File: config.mk
export PLATFORM = asap7
export DESIGN_NAME = seq_alu
export DESIGN_NICKNAME = d
export VERILOG_FILES = /design/src/rtl/seq_alu.sv
export SDC_FILE = /design/constraint.sdc
export NUM_CORES = 1
export LEC_CHECK = 0
export ABC_CLOCK_PERIOD_IN_PS = 1420
export BUFFER_PORTS_ARGS = -buffer_cell BUFx4_ASAP7_75t_R
export CAP_MARGIN = 20
export CORE_UTILIZATION = 50
export CORNER = TC
export CTS_CLUSTER_DIAMETER = 25
export DETAILED_ROUTE_END_ITERATION = 8
export PLACE_DENSITY = 0.71
export SKIP_LAST_GASP = 1
export SLEW_MARGIN = 20
export SYNTH_ARGS = -nofsm -noshare
export SYNTH_HDL_FRONTEND = slang
export SYNTH_SLANG_ARGS = --single-unit
File: constraint.sdc
# times in ps, capacitances in fF
create_clock -name CLK -period 1420 [get_ports CLK]
set_input_delay 0 -clock CLK [delete_from_list [all_inputs] [get_ports CLK]]
set_output_delay 0 -clock CLK [all_outputs]
set_load 0.5 [all_outputs]
File: src/rtl/seq_alu.sv
// rtl/seq_alu.sv - sequential ALU: single-cycle ops plus a multi-cycle restoring divider
// Accepts one operation per cycle in IDLE; a nonzero divide holds the block in DIV for DATA_WD cycles.
module seq_alu #(
  parameter int DATA_WD = 8,
  parameter int OUT_WD  = 2 * DATA_WD
) (
  input  logic                 CLK,
  input  logic                 RST,
  input  logic                 IN_VALID,
  output logic                 IN_READY,
  input  logic [DATA_WD-1:0]   A,
  input  logic [DATA_WD-1:0]   B,
  input  logic [3:0]           ALU_FUN,
  output logic [OUT_WD-1:0]    ALU_OUT,
  output logic                 OUT_VALID,
  output logic                 ZERO_FLAG,
  output logic                 DIV_ZERO
);

  localparam int CW = $clog2(DATA_WD);
  localparam logic [OUT_WD-1:0] ONE   = OUT_WD'(1);
  localparam logic [OUT_WD-1:0] TWO   = OUT_WD'(2);
  localparam logic [OUT_WD-1:0] THREE = OUT_WD'(3);
  localparam logic [CW-1:0]     LAST  = CW'(DATA_WD - 1);

  typedef enum logic {S_IDLE, S_DIV} state_t;

  state_t               r_state;
  logic [DATA_WD-1:0]   r_rem;
  logic [DATA_WD-1:0]   r_quo;
  logic [DATA_WD-1:0]   r_div;
  logic [CW-1:0]        r_cnt;

  logic                 w_accept;
  logic                 w_start_div;
  logic [OUT_WD-1:0]    w_a_ext;
  logic [OUT_WD-1:0]    w_b_ext;
  logic [OUT_WD-1:0]    w_result;
  logic [DATA_WD:0]     w_trial;
  logic [DATA_WD-1:0]   w_rem_nxt;
  logic [DATA_WD-1:0]   w_quo_nxt;
  logic [OUT_WD-1:0]    w_div_res;

  assign IN_READY    = (r_state == S_IDLE);
  assign w_accept    = IN_VALID && IN_READY;
  assign w_start_div = (ALU_FUN == 4'd3) && (B != '0);
  assign w_a_ext     = {{DATA_WD{1'b0}}, A};
  assign w_b_ext     = {{DATA_WD{1'b0}}, B};

  always_comb begin
    w_result = '0;
    case (ALU_FUN)
      4'd0:    w_result = w_a_ext + w_b_ext;
      4'd1:    w_result = w_a_ext - w_b_ext;
      4'd2:    w_result = w_a_ext * w_b_ext;
      4'd3:    w_result = '0;
      4'd4:    w_result = {{DATA_WD{1'b0}}, A & B};
      4'd5:    w_result = {{DATA_WD{1'b0}}, A | B};
      4'd6:    w_result = {{DATA_WD{1'b0}}, ~(A & B)};
      4'd7:    w_result = {{DATA_WD{1'b0}}, ~(A | B)};
      4'd8:    w_result = {{DATA_WD{1'b0}}, A ^ B};
      4'd9:    w_result = {{DATA_WD{1'b0}}, ~(A ^ B)};
      4'd10:   w_result = (A == B) ? ONE : '0;
      4'd11:   w_result = (A > B) ? TWO : '0;
      4'd12:   w_result = (A < B) ? THREE : '0;
      4'd13:   w_result = {{DATA_WD{1'b0}}, A >> 1};
      4'd14:   w_result = w_a_ext << 1;
      default: w_result = '0;
    endcase
  end

  // Restoring step: the remainder is always below the divisor, so the top bit of the trial is the borrow.
  assign w_trial = {r_rem, r_quo[DATA_WD-1]} - {1'b0, r_div};

  always_comb begin
    w_rem_nxt = w_trial[DATA_WD-1:0];
    w_quo_nxt = {r_quo[DATA_WD-2:0], 1'b1};
    if (w_trial[DATA_WD]) begin
      w_rem_nxt = {r_rem[DATA_WD-2:0], r_quo[DATA_WD-1]};
      w_quo_nxt = {r_quo[DATA_WD-2:0], 1'b0};
    end
  end

  assign w_div_res = {w_rem_nxt, w_quo_nxt};

  always_ff @(posedge CLK or negedge RST) begin
    if (!RST) begin
      r_state   <= S_IDLE;
      r_rem     <= '0;
      r_quo     <= '0;
      r_div     <= '0;
      r_cnt     <= '0;
      ALU_OUT   <= '0;
      OUT_VALID <= 1'b0;
      ZERO_FLAG <= 1'b0;
      DIV_ZERO  <= 1'b0;
    end else begin
      OUT_VALID <= 1'b0;
      case (r_state)
        S_IDLE: begin
          if (w_accept) begin
            if (w_start_div) begin
              r_rem   <= '0;
              r_quo   <= A;
              r_div   <= B;
              r_cnt   <= '0;
              r_state <= S_DIV;
            end else begin
              ALU_OUT   <= w_result;
              ZERO_FLAG <= (w_result == '0);
              DIV_ZERO  <= (ALU_FUN == 4'd3);
              OUT_VALID <= 1'b1;
            end
          end
        end
        S_DIV: begin
          r_rem <= w_rem_nxt;
          r_quo <= w_quo_nxt;
          r_cnt <= r_cnt + 1'b1;
          if (r_cnt == LAST) begin
            ALU_OUT   <= w_div_res;
            ZERO_FLAG <= (w_div_res == '0);
            DIV_ZERO  <= 1'b0;
            OUT_VALID <= 1'b1;
            r_state   <= S_IDLE;
          end
        end
        default: r_state <= S_IDLE;
      endcase
    end
  end

endmodule

==> impl_metrics.env, run 1 <==
export IMPL_postRouteWirelength_um=2042
export IMPL_clockBufferDepth=2
export IMPL_synth_area_leaders="DFFASRHQNx1_ASAP7_75t_R 19%, FAx1_ASAP7_75t_R 11%, XNOR2x2_ASAP7_75t_R 7.9%"
export IMPL_power_internal_uw=191.6
export IMPL_floorplan_core_area_um2=178.6
export IMPL_antenna_cells=0
export IMPL_critical_path_arrival_ps=765
export IMPL_wl_m3_um=1098
export IMPL_grt_max_degree=48
export IMPL_holdCritPathClass="in2reg"
export IMPL_antenna_left=0
export IMPL_critical_path_peak_fanout=19
export IMPL_cts_htree_levels=2
export IMPL_placement_rows=49
export IMPL_fin_crit_sh_pct=50.83
export IMPL_nNetsFinal=889
export IMPL_ys_async_sr_fraction_pct=100.0
export IMPL_grt_pass1_wl_um=3270
export IMPL_portBuffers=42
export IMPL_combPwrFrac_pct=69.9
export IMPL_timing_slew_headroom_pct=34.45
export IMPL_cp_data_required_time_ps=1463
export IMPL_dominant_cell_type_by_area_after_synthesis="DFFASRHQNx1_ASAP7_75t_R"
export IMPL_synthToLayoutAreaGrowth_pct=7.367
export IMPL_switching_share_of_total_power_pct=44.18
export IMPL_syn_area_per_cell_um2=0.1207
export IMPL_synth_warning_count=1
export IMPL_netlist_instances=759
export IMPL_tritoncts_num_buffers=5
export IMPL_max_capacitance_violation_total=0
export IMPL_number_of_global_route_vias_before_repair=6459
export IMPL_endpoint_type_of_the_worst_setup_path="register"
export IMPL_power_switching_uw=151.7
export IMPL_clk_pin_slew_worst_paths_ps=29
export IMPL_most_common_cell_in_the_netlist="INVx1_ASAP7_75t_R"
export IMPL_viasPerCell=7.581
export IMPL_tightest_slew_ps=209.8
export IMPL_final_max_slew_viol_count=0
export IMPL_globalplace_congestion=0.6129
export IMPL_proportion_of_synthesized_chip_area_in_sequential_cells_pct=19.44
export IMPL_yosysTopAreaCellShare_pct=19.44
export IMPL_clkLatencyLatePin_ps=59
export IMPL_grt_use_total_pct=10.31
export IMPL_max_freq_mhz=1386
export IMPL_final_layout_size_suffix_gt1_share_pct=34.92
export IMPL_detail_route_iter0_violations=217
export IMPL_layout_setup_ws_ps=698.3
export IMPL_detailroute_wirelength_m4_um=194
export IMPL_die_x_um=15.54
export IMPL_initial_utilization_pct=51.31
export IMPL_place_worst_setup_slack_ps=662.4
export IMPL_final_min_clock_period_ps=721.7
export IMPL_totalPowerFinal_uw=343.4
export IMPL_clkPwrFrac_pct=6.1
export IMPL_synth_top_cells_by_count="110 x INVx1_ASAP7_75t_R, 63 x NAND2x1_ASAP7_75t_R, 57 x AND2x2_ASAP7_75t_R, 48 x FAx1_ASAP7_75t_R, 47 x DFFASRHQNx1_ASAP7_75t_R"
export IMPL_tritoncts_clock_tree="built"
export IMPL_power_share_sequential_pct=24.0
export IMPL_n_fill_cell=967
export IMPL_dominantRegCellSynth="DFFASRHQNx1_ASAP7_75t_R"
export IMPL_die_height_um=15.54
export IMPL_run_status="completed"
export IMPL_total_leakage_power_nw=67.64
export IMPL_critical_path_start_end_classification="in2reg"
export IMPL_number_of_optimization_iterations_in_the_first_detailed_route_pass=4
export IMPL_globalRoute_totalOverflow=0
export IMPL_power_density_mw_per_mm2=3490
export IMPL_final_setup_viol_count=0
export IMPL_netlist_cell_type_count=44
export IMPL_drcViolationCount=0
export IMPL_synth_area_um2=91.64
export IMPL_vias=6952
export IMPL_io_pin_count=43
export IMPL_post_dp_hpwl_um=1604
export IMPL_numPlacedInstances=891
export IMPL_routedWlPerCell_um=2.227
export IMPL_cts_root_buf="BUFx4_ASAP7_75t_R"
export IMPL_finalHoldViolations=0
export IMPL_critPathLaunchType="input pin"
export IMPL_postSynthRegisterBits=47
export IMPL_post_layout_nonfiller_instances=917
export IMPL_timing_setup_tns_ps=0
export IMPL_vdd_ir_drop_worst_mv=1.136
export IMPL_skew_ps=3.922
export IMPL_wl_m2_um=709
export IMPL_post_cts_resize_count=0
export IMPL_cts_sinks=47
export IMPL_rsz0062_at_grt="no"
export IMPL_die_area_um2=241.4
-- state kept, by name, summed over array words and instances (netlist names) --
name,count
r_cnt,3
ALU_OUT,16
r_state,1
ZERO_FLAG,1
OUT_VALID,1
DIV_ZERO,1
r_quo,8
r_rem,8
r_div,8
-- cell type report --
cell class / count / area [µm²] / area share, %
multi-input combinational: 543 / 64.18 / 65.23
sequential: 47 / 17.82 / 18.11
timing repair buffer: 61 / 5.686 / 5.779
inverter: 113 / 5.045 / 5.127
tap: 98 / 2.858 / 2.905
tie: 47 / 2.056 / 2.090
clock buffer: 5 / 0.5103 / 0.5187
clock inverter: 3 / 0.2333 / 0.2371
-- final timing paths --
path	from	end	slack, ps	cells after the start
max in group asynchronous	RST	r_rem[4]	1361	3
hold reg to reg	ALU_OUT[12]	ALU_OUT[12]	56	1
setup / recovery	A[3]	ZERO_FLAG	698	19
min in group asynchronous	RST	ALU_OUT[5]	15	3
setup reg to reg	r_quo[7]	ALU_OUT[8]	820	19
hold / removal	IN_VALID	r_div[0]	7	4
-- per-stage QoR --
step | instance area (µm²) | util (%) | hold slack, ps
6_report | 98.39 | 55.09 | 7.370
5_1_grt | 98.39 | 55.09 | 5.425
4_1_cts | 98.39 | 55.09 | 4.686
3_5_place_dp | 96.33 | 53.93 | 26.45
3_3_place_gp | 96.33 | 53.93 | 26.29
2_1_floorplan | 93.65 | - | -21.16
-- critical path, stage by stage --
cell	delay (ps)
BUFx2_ASAP7_75t_R	15
BUFx4_ASAP7_75t_R	38
AND2x2_ASAP7_75t_R	33
FAx1_ASAP7_75t_R	42
INVx1_ASAP7_75t_R	22
FAx1_ASAP7_75t_R	41
INVx1_ASAP7_75t_R	20
FAx1_ASAP7_75t_R	87
INVx1_ASAP7_75t_R	19
FAx1_ASAP7_75t_R	145
OA211x2_ASAP7_75t_R	56
AOI21x1_ASAP7_75t_R	13
OA211x2_ASAP7_75t_R	48
OR4x1_ASAP7_75t_R	46
AND2x2_ASAP7_75t_R	28
AOI211x1_ASAP7_75t_R	15
AND3x1_ASAP7_75t_R	29
AND5x1_ASAP7_75t_R	37
OA22x2_ASAP7_75t_R	23
-- repair_timing --
action	in CTS	in global routing
setup buffers	0	0
hold endpoints to repair	62	0
endpoints found under the setup margin	0	0
hold buffers	18	0
-- logic make-up after synthesis --
| group | synth area share, % |
|---|---|
| flip-flops | 19.44 |
| adder cells (fa/ha/maj) | 13.84 |
| AND/OR/NAND/NOR | 23.58 |
| XOR/XNOR | 11.09 |
| AO/OA/AOI/OAI | 21.53 |
| other | 0.04773 |
| buffers and inverters | 10.47 |
-- metal layers --
layer	vias to the layer above	track usage (%)	share of wire [%]
M1	2496	-	-
M2	3952	23.61	35
M3	467	22.62	54
M4	37	1.649	9.5
M5	0	1.764	1.9
M6	0	0	0
M7	-	0	0
-- power groups by stage --
stage / Sequential, mW / Combinational, mW / Clock (mW)
after floorplan: 0.0778 / 0.210 / 0
after global placement: 0.0833 / 0.236 / 0
after detailed placement: 0.0836 / 0.238 / 0
after CTS: 0.0824 / 0.240 / 0.0211
after global routing: 0.0838 / 0.251 / 0.0224
final: 0.0825 / 0.240 / 0.0210
-- placed cells by master (no fill, tap or decap), drive strengths merged, types with 2 or more instances in the layout --
| cell type | instances |
|---|---|
| AOI22 | 6 |
| AO22 | 4 |
| OAI21 | 12 |
| OA33 | 2 |
| OR4 | 5 |
| OAI22 | 3 |
| XNOR2 | 49 |
| OA21 | 23 |
| OR2 | 12 |
| OA22 | 2 |
| AO221 | 11 |
| OA222 | 2 |
| AOI21 | 6 |
| AND3 | 24 |
| XOR2 | 14 |
| AND2 | 57 |
| AND5 | 8 |
| AOI221 | 2 |
| AO32 | 10 |
| TIEHI | 47 |
| BUF | 66 |
| NOR2 | 38 |
| DFFASRHQN | 47 |
| AO21 | 45 |
| FA | 48 |
| INV | 116 |
| AOI211 | 7 |
| OR3 | 17 |
| AND4 | 14 |
| OA211 | 33 |
| NAND2 | 63 |
| MAJ | 22 |
Note: power is estimated with default switching activity, not from simulation.
==> run 2: changes to the inputs <==
--- a/config.mk
+++ b/config.mk
@@ -5,7 +5,7 @@
 export SDC_FILE = /design/constraint.sdc
 export NUM_CORES = 1
 export LEC_CHECK = 0
-export ABC_CLOCK_PERIOD_IN_PS = 1420
+export ABC_CLOCK_PERIOD_IN_PS = 714
 export BUFFER_PORTS_ARGS = -buffer_cell BUFx4_ASAP7_75t_R
 export CAP_MARGIN = 20
 export CORE_UTILIZATION = 50
==> constraint.sdc (replaced) <==
# times in ps, capacitances in fF
create_clock -name CLK -period 714 [get_ports CLK]
set_input_delay 0 -clock CLK [delete_from_list [all_inputs] [get_ports CLK]]
set_output_delay 0 -clock CLK [all_outputs]
set_load 0.5 [all_outputs]
==> impl_metrics.env, run 2 (same netlist as run 1, synthesis figures left out) <==
export IMPL_run_status="completed"
export IMPL_globalplace_congestion=0.6133
export IMPL_timing_slew_headroom_pct=35.69
export IMPL_cts_htree_levels=2
export IMPL_rsz0062_at_grt="no"
export IMPL_finalHoldViolations=0
export IMPL_globalRoute_totalOverflow=0
export IMPL_timing_critical_path_cells="BUFx4, BUFx3, NAND2x1, FAx1, FAx1, XOR2x2, FAx1, FAx1, FAx1, MAJx2, MAJx2, XNOR2x2, OA21x2, AND5x1, AND5x1, AND4x1, AND5x1, OA22x2"
export IMPL_tritoncts_clock_tree="built"
export IMPL_layout_setup_ws_ps=65.24
export IMPL_worstRegToRegCells=19
export IMPL_grt_max_degree=48
export IMPL_cp_data_required_time_ps=756
export IMPL_biggest_register="ALU_OUT"
export IMPL_final_min_clock_period_ps=648.8
export IMPL_mostFrequentLayoutCells="110 x INVx1_ASAP7_75t_R, 63 x NAND2x1_ASAP7_75t_R, 57 x AND2x2_ASAP7_75t_R"
export IMPL_holdCritPathClass="in2reg"
export IMPL_tightest_slew_ps=205.8
export IMPL_layout_cells_most_common="INVx1_ASAP7_75t_R"
export IMPL_max_capacitance_violation_total=0
export IMPL_wl_m3_um=1124
export IMPL_total_leakage_power_nw=68.80
export IMPL_skew_ps=4.578
export IMPL_detail_route_iter0_violations=221
export IMPL_antenna_cells=0
export IMPL_final_max_slew_viol_count=0
export IMPL_synthToLayoutAreaGrowth_pct=8.210
export IMPL_place_worst_setup_slack_ps=2.041
export IMPL_tritoncts_num_buffers=5
export IMPL_timing_rr_start="r_quo[7]"
export IMPL_placement_rows=49
export IMPL_vdd_ir_drop_worst_mv=2.456
export IMPL_path_common_cell="FAx1_ASAP7_75t_R"
export IMPL_postRouteWirelength_um=2068
export IMPL_final_setup_viol_count=0
export IMPL_portBuffers=42
export IMPL_critical_path_arrival_ps=691
export IMPL_max_freq_mhz=1541
export IMPL_area_of_combinational_cells_with_multiple_inputs_um2=64.18
export IMPL_regArea_um2=17.82
export IMPL_hold_path_startpoint="IN_VALID"
export IMPL_reg2reg_slack_ps=116
export IMPL_timing_setup_tns_ps=0
export IMPL_cts_sinks=47
export IMPL_endpoint_type_of_the_worst_setup_path="register"
export IMPL_rr_endpoint="ALU_OUT[8]"
export IMPL_crit_path_max_incr_delay_ps=77
export IMPL_largest_register_ff_count=16
export IMPL_power_density_mw_per_mm2=6933
export IMPL_post_cts_setup_buffers=0
export IMPL_critical_path_start_end_classification="in2reg"
export IMPL_antenna_left=0
export IMPL_min_path_cells=4
export IMPL_routedWlPerCell_um=2.241
export IMPL_n_fill_cell=963
export IMPL_final_layout_size_suffix_gt1_share_pct=35.39
export IMPL_drcViolationCount=0
export IMPL_grt_use_total_pct=10.35
export IMPL_nNetsFinal=895
export IMPL_die_height_um=15.54
export IMPL_post_dp_hpwl_um=1661
export IMPL_critPathLaunchType="input pin"
export IMPL_number_of_optimization_iterations_in_the_first_detailed_route_pass=4
export IMPL_timing_critical_path_slowest_stage_cell="FAx1_ASAP7_75t_R"
export IMPL_wl_m2_um=686
export IMPL_detailroute_wirelength_m4_um=202
export IMPL_io_pin_count=43
export IMPL_number_of_global_route_vias_before_repair=6494
export IMPL_initial_utilization_pct=51.31
export IMPL_clk_pin_slew_worst_paths_ps=27
export IMPL_fin_crit_sh_pct=90.86
export IMPL_clkLatencyLatePin_ps=60
export IMPL_grt_pass1_wl_um=3301
export IMPL_die_x_um=15.54
export IMPL_vias=6997
export IMPL_timing_hold_worst_endpoint="DIV_ZERO"
export IMPL_cts_root_buf="BUFx4_ASAP7_75t_R"
export IMPL_worst_hold_slack_ps=4.647
export IMPL_floorplan_core_area_um2=178.6
export IMPL_die_area_um2=241.4
export IMPL_viasPerCell=7.581
export IMPL_critical_path_peak_fanout=7
export IMPL_clockBufferDepth=2
run 2: worst max-delay path, delay by kind of cell:
kind,cells,cell delay (ps)
AND/OR/NAND/NOR,5,166
XOR/XNOR,2,79
AO/OA/AOI/OAI,2,46
adder cells (fa/ha/maj),7,343
buffers and inverters,2,54
run 2: per-layer routing:
layer / vias up / part of all wire [%] / track usage [%]
M2: 3939 / 33 / 22.86
M3: 485 / 54 / 23.22
M6: 0 / 0 / 0
M4: 62 / 9.8 / 1.536
M7: - / 0 / 0
M1: 2509 / - / -
M5: 2 / 2.6 / 2.133
run 2: per-stage QoR:
stage                     util (%)  area (µm²)  total power, mW  cells
after floorplan                  -       93.65           0.5724    805
after global placement       54.90       98.05           0.6392    910
after detailed placement     54.90       98.05           0.6467    910
after CTS                    55.52       99.16           0.6874    923
after global routing         55.52       99.16           0.7150    923
final                        55.52       99.16           0.6875    923
run 2: repair_timing:
item	CTS	global route
hold buffers	5	0
resized for setup	0	0
endpoints found under the hold margin	55	0
run 2: worst max path at each step:
| stage | start | to | slack, ps | depth (start not counted) |
|---|---|---|---|---|
| floorplan | A[4] | ZERO_FLAG | 11 | 19 |
| global placement | B[2] | ZERO_FLAG | 12 | 18 |
| detailed placement | B[2] | ZERO_FLAG | 2 | 18 |
| CTS | B[2] | ZERO_FLAG | 67 | 18 |
| global route | A[4] | ZERO_FLAG | 31 | 18 |
| finish | B[2] | ZERO_FLAG | 65 | 18 |
run 2: layout make-up:
cell class              instances  share of cell area, %
multi-input cells             543                  64.73
inverters                     113                  5.087
flip-flops and latches         47                  17.97
clock buffers                   5                 0.5146
tie cells                      47                  2.073
well taps                      98                  2.882
repair buffers                 67                  6.514
clock inverters                 3                 0.2353
run 2: power by group:
part	switching (mW)	internal, mW	total [mW]
Sequential	0.0349	0.130	0.164
Combinational	0.239	0.242	0.481
Clock	0.0269	0.0146	0.0415
